## src/rtl/alu_result_fifo.sv

```systemverilog
// Result FIFO behind the ALU output mux.
// Keeps a running sum of stored results and counts dropped select-0 results.
module alu_result_fifo #(
  parameter int WIDTH     = 8,
  parameter int DEPTH     = 4,
  parameter int DROP_ZERO = 1
) (
  input  logic                       clk,
  input  logic                       rst_n,
  input  logic                       in_valid,
  output logic                       in_ready,
  input  logic [1:0]                 in_sel,
  input  logic [WIDTH-1:0]           in_data,
  output logic                       out_valid,
  input  logic                       out_ready,
  output logic [1:0]                 out_sel,
  output logic [WIDTH-1:0]           out_data,
  output logic [$clog2(DEPTH):0]     count,
  input  logic                       acc_clr,
  output logic [WIDTH+3:0]           acc_sum,
  output logic [7:0]                 drop_cnt
);

  localparam int AW = $clog2(DEPTH);
  localparam logic [AW:0] L_FULL = (AW+1)'(DEPTH);
  localparam logic L_DZ = (DROP_ZERO != 0);

  logic [WIDTH-1:0] r_data [DEPTH];
  logic [1:0]       r_sel  [DEPTH];
  logic [AW-1:0]    r_wptr;
  logic [AW-1:0]    r_rptr;
  logic [AW:0]      r_count;
  logic [WIDTH+3:0] r_acc;
  logic [7:0]       r_drop;

  logic w_accept;
  logic w_drop;
  logic w_store;
  logic w_pop;
  logic [WIDTH+3:0] w_ext;

  assign in_ready  = rst_n && (r_count < L_FULL);
  assign out_valid = rst_n && (r_count != '0);

  assign w_accept = in_valid && in_ready;
  assign w_drop   = w_accept && L_DZ && (in_sel == 2'd0);
  assign w_store  = w_accept && !w_drop;
  assign w_pop    = out_valid && out_ready;
  assign w_ext    = {4'b0, in_data};

  assign out_data = out_valid ? r_data[r_rptr] : '0;
  assign out_sel  = out_valid ? r_sel[r_rptr] : 2'd0;
  assign count    = r_count;
  assign acc_sum  = r_acc;
  assign drop_cnt = r_drop;

  // Storage needs no reset; emptiness is tracked by r_count.
  always_ff @(posedge clk) begin
    if (w_store) begin
      r_data[r_wptr] <= in_data;
      r_sel[r_wptr]  <= in_sel;
    end
  end

  always_ff @(posedge clk) begin
    if (!rst_n) begin
      r_wptr  <= '0;
      r_rptr  <= '0;
      r_count <= '0;
      r_acc   <= '0;
      r_drop  <= '0;
    end else begin
      if (w_store) r_wptr <= r_wptr + 1'b1;
      if (w_pop)   r_rptr <= r_rptr + 1'b1;
      unique case ({w_store, w_pop})
        2'b10:   r_count <= r_count + 1'b1;
        2'b01:   r_count <= r_count - 1'b1;
        default: r_count <= r_count;
      endcase
      if (acc_clr)      r_acc <= w_store ? w_ext : '0;
      else if (w_store) r_acc <= r_acc + w_ext;
      if (w_drop && (r_drop != 8'hFF)) r_drop <= r_drop + 1'b1;
    end
  end

endmodule

```

## config.mk

```make
export PLATFORM = asap7
export DESIGN_NAME = alu_result_fifo
export DESIGN_NICKNAME = d
export VERILOG_FILES = /design/src/rtl/alu_result_fifo.sv
export SDC_FILE = /design/constraint.sdc
export NUM_CORES = 1
export LEC_CHECK = 0
export BUFFER_PORTS_ARGS = -buffer_cell BUFx2_ASAP7_75t_R
export CAP_MARGIN = 20
export CORE_MARGIN = 1
export CORE_UTILIZATION = 55
export CORNER = BC
export DETAILED_ROUTE_END_ITERATION = 8
export HOLD_SLACK_MARGIN = 3.0
export PLACE_DENSITY = 0.77
export SLEW_MARGIN = 25
export SYNTH_ARGS = -nofsm -noshare
export SYNTH_HDL_FRONTEND = slang
export SYNTH_SLANG_ARGS = --single-unit
```

## constraint.sdc

```tcl
# times in ps, capacitances in fF
create_clock -name clk -period 261 [get_ports clk]
set_input_delay 26.1 -clock clk [delete_from_list [all_inputs] [get_ports clk]]
set_output_delay 26.1 -clock clk [all_outputs]
set_load 0.5 [all_outputs]
```

-- After elaboration in Yosys (flattened, before gate mapping)
Memory sizes are Yosys's and may differ from the RTL's. A register that Yosys moved wholly into a read port is not among the register bits.
Cells that the tools add are included.
W data, S select, Z words.
- RAM bits: 40
- bits in registers: 27
- input bits: 15
- logic and storage cells: 41
- memories: 2
- reduce and logical (&&, ||, !) cells: 12
- eq/ne operators: 3
- order comparisons: 1
- $add $sub $neg: 6
- mux-type cells: 12
- memory list (memory ; depth ; bits a word ; read ports ; clocked after memory_dff ; wr ports ; line ; text):
    r_data ; 4 ; 8 ; 1 ; 1 ; 1 ; 28 ; logic [WIDTH-1:0] r_data [DEPTH];
    r_sel ; 4 ; 2 ; 1 ; 1 ; 1 ; 29 ; logic [1:0] r_sel [DEPTH];
- operator list (operator ; count):
    $mux W12 ; 2
    $mux W8 ; 2
    $add A12 B8 Y12 ; 1
    $mux W2 ; 5
    $add A8 B1 Y8 const B ; 1
    $ne A8 B8 Y1 const B ; 1
    $logic_and A1 B1 Y1 ; 7
    $pmux W3 S2 ; 1
    $add A2 B1 Y2 const B ; 2
    $reduce_bool A2 Y1 ; 2
    $add A3 B1 Y3 const B ; 1
    $lt A3 B3 Y1 const B ; 1
    $reduce_bool A3 Y1 ; 1
    $sub A3 B1 Y3 const B ; 1
    $eq A2 B1 Y1 const B ; 1
    $eq A2 B2 Y1 const B ; 1
    $logic_not A2 Y1 ; 1
    $mux W1 ; 2
    $logic_not A1 Y1 ; 1

-- Logic depth before layout (Yosys ltp)
Gate-level depths: netlist of the first run.
- depth in word-level cells: 8
- gate-level depth with buffers: 8
- mapped depth without buffers: 8

-- Least setup slack after synthesis of the first run
OpenSTA, ideal clock, no wires.
- path kind: flip-flop to flip-flop
- start: register r_count[2], in the netlist count[2]
- end: register r_drop[6], in the netlist drop_cnt[6]
- stages on the path, launching flop included: 8
- setup time: 14.9 ps
- setup slack: 53.4 ps
- period minus slack after synthesis: 207.6 ps
- path buffers: 1
- data arrival time: 192.7 ps
- data required time: 246.1 ps
- cells stage by stage: DFFHQNx1 > BUFx6f > NAND3x2 > OR4x1 > OR4x1 > OR4x1 > XNOR2x1 > AND2x4
- longest elaborated chain between the ends: 5
- ends and longest elaborated chain (element ; line ; text):
    start, declared ; 32 ; logic [AW:0] r_count;
    start signal, assigned ; 76 ; 2'b10: r_count <= r_count + 1'b1;
    start signal, assigned ; 77 ; 2'b01: r_count <= r_count - 1'b1;
    start signal, assigned ; 78 ; default: r_count <= r_count;
    $lt A3 B3 Y1 ; 42 ; assign in_ready = rst_n && (r_count < L_FULL);
    $logic_and A1 B1 Y1 ; 42 ;
    $logic_and A1 B1 Y1 ; 45 ; assign w_accept = in_valid && in_ready;
    $logic_and A1 B1 Y1 ; 46 ; assign w_drop = w_accept && L_DZ && (in_sel == 2'd0);
    $logic_and A1 B1 Y1 ; 82 ; if (w_drop && (r_drop != 8'hFF)) r_drop <= r_drop + 1'b1;
    end signal, assigned ; 82 ;
    end, declared ; 34 ; logic [7:0] r_drop;
Every way passes these cells.
A chain may end at the register's enable or synchronous reset.

==> results of run 1 <==
[synthesized netlist by cell type (all sizes together)]
cell type and n:
INV 65, XNOR2 11, AND5 4, AND2 18, NOR3 3, OAI21 3, NAND3 1, BUF 33
FA 1, OAI22 1, AND4 14, OA211 27, AO22 1, OA222 2, NAND2 53, DFFHQN 69
MAJ 3, OA21 44, OR2 3, NOR2 26, OR4 15, OR3 12, OR5 3, AOI21 4
AO21 32, AND3 14, OA31 1, AO32 2, AOI211 3
[sequential cells by signal, indices dropped and copies added (netlist names), named ones only]
register and count:
r_rptr 2, r_wptr 2, r_sel 8, acc_sum 12, count 3, drop_cnt 8
r_data 32
[where the power goes]
group | internal (mW) | switching, mW | leakage [nW]
Clock | 0.157 | 0.143 | 1.43
Sequential | 0.478 | 0.0398 | 10.8
Combinational | 0.143 | 0.102 | 28.7
Total | 0.778 | 0.285 | 41.0
[cells in the final DEF, fill, tap and decap left out, types with 2 or more instances in the layout]
| cell type | n |
|---|---|
| AND5x1 | 4 |
| AND4x1 | 14 |
| MAJx2 | 3 |
| OR5x1 | 3 |
| OA222x2 | 2 |
| OA211x2 | 27 |
| INVx1 | 63 |
| AND2x2 | 17 |
| OR2x2 | 3 |
| AO21x1 | 32 |
| NOR3x1 | 3 |
| DFFHQNx1 | 69 |
| NAND2x1 | 53 |
| INVx3 | 2 |
| NOR2x1 | 26 |
| OR3x1 | 12 |
| OA21x2 | 44 |
| BUFx3 | 9 |
| AOI211x1 | 3 |
| XNOR2x2 | 10 |
| OR4x1 | 15 |
| AND3x1 | 14 |
| OAI21x1 | 3 |
| AOI21x1 | 4 |
| BUFx2 | 70 |
| BUFx4f | 3 |
[per-layer routing]
layer | part of all wire (%) | track usage, % | vias up | wire length [um]
M1 | - | - | 1674 | -
M2 | 40 | 19.6 | 2147 | 414
M3 | 48 | 17.6 | 192 | 500
M4 | 8.3 | 2.63 | 41 | 86
M5 | 3.3 | 3.06 | 0 | 34
M6 | 0 | 0 | 0 | 0
M7 | 0 | 0 | - | 0
[layout make-up]
class	instances	share of cell area, %
clock buffers	15	2.78
flip-flops and latches	69	31.9
multi-input cells	301	49.0
well taps	74	3.42
clock inverters	1	0.116
inverters	65	4.58
repair buffers	69	8.19
[worst reg2reg max path: stages, from the launching register on]
cell,delay [ps]
DFFHQNx1,60
NAND3x2,15
OR4x1,35
OR4x1,41
OR4x1,36
XNOR2x1,12
AND2x4,15
[logic make-up (layout without fill, tap and decap cells)]
kind of cell    count (synthesis)  count (layout)
simple gates                  166             166
compound gates                120             120
buf+inv                        98             150
flops                          69              69
xor+xnor                       11              11
fa+ha+maj                       4               4
[stage by stage]
step | util [%] | cell area, um2 | power (mW)
floorplan | - | 56.4 | 0.741
global placement | 59.9 | 60.4 | 0.773
detailed placement | 59.9 | 60.4 | 0.776
CTS | 62.4 | 63.0 | 1.07
global route | 62.5 | 63.0 | 1.09
finish | 62.5 | 63.0 | 1.06
[worst max-delay path by stage]
stage,to,depth (start not counted)
2_1_floorplan,drop_cnt[6],7
3_3_place_gp,drop_cnt[6],6
3_5_place_dp,drop_cnt[6],6
4_1_cts,out_data[5],4
5_1_grt,out_data[5],4
6_report,out_data[3],4
==> results_dict.tcl, run 1 <==
set metrics [dict create \
    status "completed" \
    grt_max_degree 41 \
    die_area_um2 147 \
    fin_setup_tns_ps 0 \
    hold_buffers 10 \
    numClockSinks 69 \
    routed_wl_um 1040 \
    clk_latency_ps 47 \
    timing.rr.start "count[2]" \
    drc_errors 0 \
    fin_crit_ps 237 \
    setup_violations 0 \
    nets 531 \
    grt_pass1_vias 3822 \
    gp_congestion 0.523 \
    avgSynthCellArea_um2 0.121 \
    drv_cap 0 \
    fmax_ghz 4.22 \
    synth_top_cell_area_share_pct 35.7 \
    drt_iter0_markers 65 \
    path_buf_inv 2 \
    cts_made_buffers 9 \
    ctsResizeCount 0 \
    synth_fp_nets 484 \
    drive_above_1_share_pct 37.9 \
    initial_core_util_pct 55.9 \
    cp_slowest_cell "DFFHQNx1" \
    grt_setup_unrepaired "no" \
    synth_comb_area_leader "simple AND/OR/NAND/NOR gates" \
    p_leak_nw 41.0 \
    start_kind "flip-flop" \
    ant_nets 0 \
    peakVddDrop_v 0.00451 \
    finalClockSkew_ps 3.56 \
    cts.htree.levels 3 \
    ys_warn_count 1 \
    rows 37 \
    fin_crit_sh_pct 90.8 \
    n_fill_cell 566 \
    min_to "r_data[1][0]" \
    end_kind "output pin" \
    core_um2 101 \
    drv_slew 0 \
    die_width_um 12.1 \
    crit_family "flip-flops" \
    place_inst 567 \
    synthToLayoutAreaGrowth_pct 11.7 \
    antennaDiodeCount 0 \
    wl_per_cell_um 1.74 \
    track_usage_pct 8.77 \
    synthDistinctLibCells 36 \
    whs_path_depth 3 \
    yosys-top-cells-area "DFFHQNx1 36%, NAND2x1 8.2%, OA21x2 8.0%" \
    vias 4054 \
    dp_slack_ps 39.0 \
    io_buffers 49 \
    syn_area_um2 56.4 \
    clockBufferDepth 2 \
    seq_area_um2 20.1 \
    hold-worst-slack_ps 10.5 \
    cts-root-buf "BUFx2" \
    cp.required_ps 235 \
    r2r_slack_ps 40 \
    first_pass_iters 4 \
    reg2reg_depth 6 \
    cp_cell_sequence "INVx1 -> OA211x2 -> OA21x2 -> BUFx2" \
    post-dp-hpwl_um 737 \
    synth-simple-area-share_pct 27.7 \
    p_per_area_nw_per_um2 16900 \
    synth-seq-area-share_pct 35.7 \
    crit_arrival_ps 211 \
    synth_fa_ha_area_share_pct 1.06 \
    hp-class "in -> reg" \
    die_h_um 12.1 \
    slowest_delay_ps 61 \
    grt_pass1_wl_um 1700 \
    synth_compound_area_share_pct 22.8 \
    cts_tree "built" \
    synth-xor-area-share_pct 3.15 \
    multi_input_area_um2 30.9 \
    yosys.area.top_type "DFFHQNx1" \
    path_class "reg -> out" \
    detail_route.vias_per_cell 6.82 \
    clk_pin_slew_ps 25 \
    io_pins 50 \
    rr_endpoint "drop_cnt[6]" \
    cts_setup_buffers 0 \
    overflow 0 \
    critPathMaxFanout 11 \
    fin_cells 594 \
    ys_ff_latch 69 \
    tightest_slew_ps 100 \
    slew_headroom_pct 68.7 \
    setup_ws_ps 23.9 \
    synthCells 468 \
    finalHoldViolCount 0 \
    min_from "in_data[0]" \
]
Power figures use the tool's default switching activity.
==> run 2, diff against run 1 <==
--- a/config.mk
+++ b/config.mk
@@ -7,12 +7,14 @@
 export LEC_CHECK = 0
 export BUFFER_PORTS_ARGS = -buffer_cell BUFx2_ASAP7_75t_R
 export CAP_MARGIN = 20
+export CELL_PAD_IN_SITES_DETAIL_PLACEMENT = 0
+export CELL_PAD_IN_SITES_GLOBAL_PLACEMENT = 1
 export CORE_MARGIN = 1
-export CORE_UTILIZATION = 55
+export CORE_UTILIZATION = 46
 export CORNER = BC
 export DETAILED_ROUTE_END_ITERATION = 8
 export HOLD_SLACK_MARGIN = 3.0
-export PLACE_DENSITY = 0.77
+export PLACE_DENSITY_LB_ADDON = 0.1
 export SLEW_MARGIN = 25
 export SYNTH_ARGS = -nofsm -noshare
 export SYNTH_HDL_FRONTEND = slang
==> run 2 against run 1 <==
Net effect: sequential cell count stayed put; critical path type is now in -> out; wire length is 5.3% higher; cell count is 1.3% higher; sequential power hardly changed; hold slack worse by 4.4 ps.
==> results_dict.tcl, run 2 (synthesis results as in run 1) <==
set metrics [dict create \
    status "completed" \
    cp.required_ps 235 \
    setup_violations 0 \
    track_usage_pct 8.10 \
    initial_core_util_pct 47.4 \
    power_mw 1.14 \
    detail_route.vias_per_cell 6.81 \
    final_cell_mix "69 x DFFHQNx1, 63 x INVx1, 59 x BUFx2" \
    io_pins 50 \
    hold_buffers 10 \
    top_register "r_data" \
    path_class "in -> out" \
    drv_slew 0 \
    drc_errors 0 \
    synthToLayoutAreaGrowth_pct 13.3 \
    end_kind "output pin" \
    antennaDiodeCount 0 \
    cts_tree "built" \
    fmax_ghz 4.17 \
    drive_above_1_share_pct 38.1 \
    clk_latency_ps 48 \
    clockBufferDepth 2 \
    wl_per_cell_um 1.81 \
    ant_nets 0 \
    crit_arrival_ps 214 \
    grt_max_degree 41 \
    fin_crit_ps 240 \
    die_width_um 13.1 \
    cp_slowest_cell "INVx1" \
    hold-worst-slack_ps 6.15 \
    layout_commonest_cell "DFFHQNx1" \
    io_buffers 49 \
    grt_pass1_vias 3790 \
    gp_congestion 0.525 \
    rows 40 \
    fin_crit_sh_pct 91.9 \
    first_pass_iters 2 \
    routed_wl_um 1090 \
    critPathMaxFanout 37 \
    hp-class "in -> reg" \
    nets 533 \
    ctsResizeCount 0 \
    p_leak_nw 42.0 \
    die_h_um 13.1 \
    slowest_delay_ps 49 \
    slew_headroom_pct 65.6 \
    drt_iter0_markers 94 \
    fin_setup_tns_ps 0 \
    p_per_area_nw_per_um2 17800 \
    post-dp-hpwl_um 776 \
    place_inst 576 \
    clk_pin_slew_ps 19 \
    grt_setup_unrepaired "no" \
    start_kind "input port" \
    tightest_slew_ps 110 \
    largest_reg_flops 32 \
    cts_made_buffers 9 \
    n_fill_cell 674 \
    overflow 0 \
    peakVddDrop_v 0.00852 \
    crit_family "buffers and inverters" \
    finalClockSkew_ps 3.09 \
    cts_setup_buffers 0 \
    cts-root-buf "BUFx4" \
    vias 4099 \
    fin_cells 602 \
    path_buf_inv 5 \
    cp_cell_sequence "BUFx2 -> BUFx3 -> INVx1 -> NOR2x1 -> BUFx3 -> OA21x2 -> BUFx2" \
    die_area_um2 171 \
    core_um2 119 \
    grt_pass1_wl_um 1770 \
    cts.htree.levels 3 \
    numClockSinks 69 \
    finalHoldViolCount 0 \
    drv_cap 0 \
]
## run 2: worst paths after layout
check	startpoint	to	slack, ps	cells after the start
max reg2reg	acc_sum[0]	acc_sum[10]	43	8
max	rst_n	out_data[3]	21	7
min	in_data[6]	r_data[0][6]	6	2
min reg2reg	r_data[2][2]	r_data[2][2]	45	2
## run 2: cell type report
| type | instances | area (um2) | share of cell area (%) |
|---|---|---|---|
| tap | 80 | 2.33 | 3.65 |
| clock buffer | 12 | 1.91 | 2.99 |
| timing repair buffer | 71 | 5.41 | 8.46 |
| multi-input combinational | 301 | 30.9 | 48.3 |
| sequential | 69 | 20.1 | 31.5 |
| inverter | 65 | 2.89 | 4.52 |
| clock inverter | 4 | 0.394 | 0.616 |
## run 2: power breakdown
group	switching (mW)	internal, mW
sequential	0.0388	0.479
clock	0.168	0.205
combinational	0.104	0.144
## run 2: stage by stage
step                area, um2  utilization (%)  setup slack [ps]
floorplan                56.4                -              53.4
CTS                      63.9             53.7              24.9
global route             63.9             53.7              14.6
finish                   63.9             53.7              21.2
detailed placement       60.9             51.2              24.8
global placement         60.9             51.2              28.5
## run 2: metal layers
metal,wire (um),GRT usage [%],vias up
M1,-,-,1677
M2,476,18.9,2217
M3,497,15.2,166
M4,77,2.57,39
M5,38,3.07,0
M6,0,0,0
M7,0,0,-
## run 2: worst register-to-register path, delay by kind of cell (launching register included)
kind / cells / stage delay, ps
fa+ha+maj: 2 / 54
buf+inv: 1 / 13
compound gates: 2 / 49
flops: 1 / 44
simple gates: 3 / 47
==> run 3, diff against run 2 <==
--- a/config.mk
+++ b/config.mk
@@ -9,12 +9,12 @@
 export CAP_MARGIN = 20
 export CELL_PAD_IN_SITES_DETAIL_PLACEMENT = 0
 export CELL_PAD_IN_SITES_GLOBAL_PLACEMENT = 1
-export CORE_MARGIN = 1
+export CORE_MARGIN = 2
 export CORE_UTILIZATION = 46
 export CORNER = BC
 export DETAILED_ROUTE_END_ITERATION = 8
 export HOLD_SLACK_MARGIN = 3.0
-export PLACE_DENSITY_LB_ADDON = 0.1
+export PLACE_DENSITY_LB_ADDON = 0.2
 export SLEW_MARGIN = 25
 export SYNTH_ARGS = -nofsm -noshare
 export SYNTH_HDL_FRONTEND = slang
==> run 3 against run 2 <==
Net effect: wire length grew 3.4%; power fell by 1.7%; die area rose by 33%; cell area decreased by 0.27%; sequential cell count unchanged; critical endpoint unchanged.
==> results_dict.tcl, run 3 (synthesis results as in run 1) <==
set metrics [dict create \
    grt_max_degree 38 \
    top_register "r_data" \
    ctsResizeCount 0 \
    placed_area_um2 60.9 \
    fin_setup_tns_ps 0 \
    io_buffers 49 \
    core_um2 119 \
    seq_area_um2 20.1 \
    timing.rr.start "acc_sum[0]" \
    track_usage_pct 6.00 \
    cts_made_buffers 9 \
    grt_setup_unrepaired "no" \
    fin_area_um2 63.8 \
    use_m2_pct 14.0 \
    clockBufferDepth 2 \
    die_h_um 15.1 \
    cp.required_ps 235 \
    numClockSinks 69 \
    tightest_slew_ps 102 \
    status "completed" \
    reg2reg_depth 8 \
    cts-root-buf "BUFx4" \
    hp-class "in -> reg" \
    detail_route.vias_per_cell 6.79 \
    rows 40 \
    multi_input_area_um2 30.9 \
    post-dp-hpwl_um 826 \
    wl_per_cell_um 1.88 \
    drive_above_1_share_pct 38.0 \
    routed_wl_um 1130 \
    overflow 0 \
    drv_cap 0 \
    finalHoldViolCount 0 \
    peakVddDrop_v 0.00866 \
    min_from "in_data[6]" \
    io_pins 50 \
    crit_arrival_ps 214 \
    finalClockSkew_ps 2.80 \
    drt_iter0_markers 69 \
    fin_crit_ps 240 \
    setup_violations 0 \
    layout_commonest_cell "DFFHQNx1" \
    die_width_um 15.1 \
    p_leak_nw 41.8 \
    clk_latency_ps 47 \
    first_pass_iters 3 \
    drv_slew 0 \
    grt_pass1_wl_um 1810 \
    vias 4082 \
    grt-busiest-layer "M2" \
    initial_core_util_pct 47.4 \
    nets 533 \
    end_kind "output pin" \
    drc_errors 0 \
    power_mw 1.12 \
    fin_crit_sh_pct 92.0 \
    path_class "reg -> out" \
    p_per_area_nw_per_um2 17500 \
    largest_reg_flops 32 \
    slew_headroom_pct 68.0 \
    clk_pin_slew_ps 17 \
    cts_tree "built" \
    final_util_pct 53.6 \
    die_area_um2 227 \
    critPathMaxFanout 32 \
    whs_path_depth 2 \
    final_cell_mix "69 x DFFHQNx1, 63 x INVx1, 59 x BUFx2" \
    grt_pass1_vias 3753 \
    antennaDiodeCount 0 \
    ant_nets 0 \
    start_kind "flip-flop" \
    cts.htree.levels 3 \
    gp_congestion 0.522 \
    synthToLayoutAreaGrowth_pct 13.0 \
    fmax_ghz 4.16 \
    n_fill_cell 647 \
    globalRoutem4Util_pct 2.57 \
    m3_usage_pct 11.1 \
]
[run 3: power by group]
part	internal, mW	leakage [nW]	total [mW]	switching [mW]
Sequential	0.479	10.8	0.519	0.0400
Clock	0.205	1.82	0.352	0.147
Combinational	0.144	29.1	0.247	0.103
Total	0.828	41.8	1.12	0.291
[run 3: repair_timing]
action	4_1_cts	5_1_grt
setup buffers	0	0
endpoints found under the hold margin	19	0
hold buffers	10	0
[run 3: path summary, 6_finish.rpt]
check / to / slack, ps
setup / recovery: out_data[3] / 21
hold / removal: r_data[0][6] / 7
setup reg to reg: acc_sum[10] / 44
hold reg to reg: r_data[3][5] / 45
[run 3: layout make-up]
type | instances | area share, %
inverter | 65 | 4.53
multi-input combinational | 301 | 48.4
tap | 80 | 3.66
clock buffer | 14 | 3.22
sequential | 69 | 31.6
clock inverter | 1 | 0.114
timing repair buffer | 71 | 8.48
[run 3: layer usage]
layer | wire length (um) | part of all wire, %
M7 | 0 | 0
M6 | 0 | 0
M3 | 512 | 45
M2 | 496 | 44
M4 | 91 | 8.1
M5 | 27 | 2.4
[run 3: through the flow]
step           std cells  setup slack, ps  hold slack (ps)
5_1_grt              601             11.7             5.81
6_report             601             20.8             7.42
3_3_place_gp         576             47.5             44.5
2_1_floorplan        468             53.4             31.7
4_1_cts              601             19.3             6.05
3_5_place_dp         576             45.2             44.6
[run 3: critical path, stage by stage (launching register included)]
cell      delay, ps
DFFHQNx1         63
BUFx6f           31
NAND2x1           9
OA211x2          26
OA21x2           17
BUFx2            13
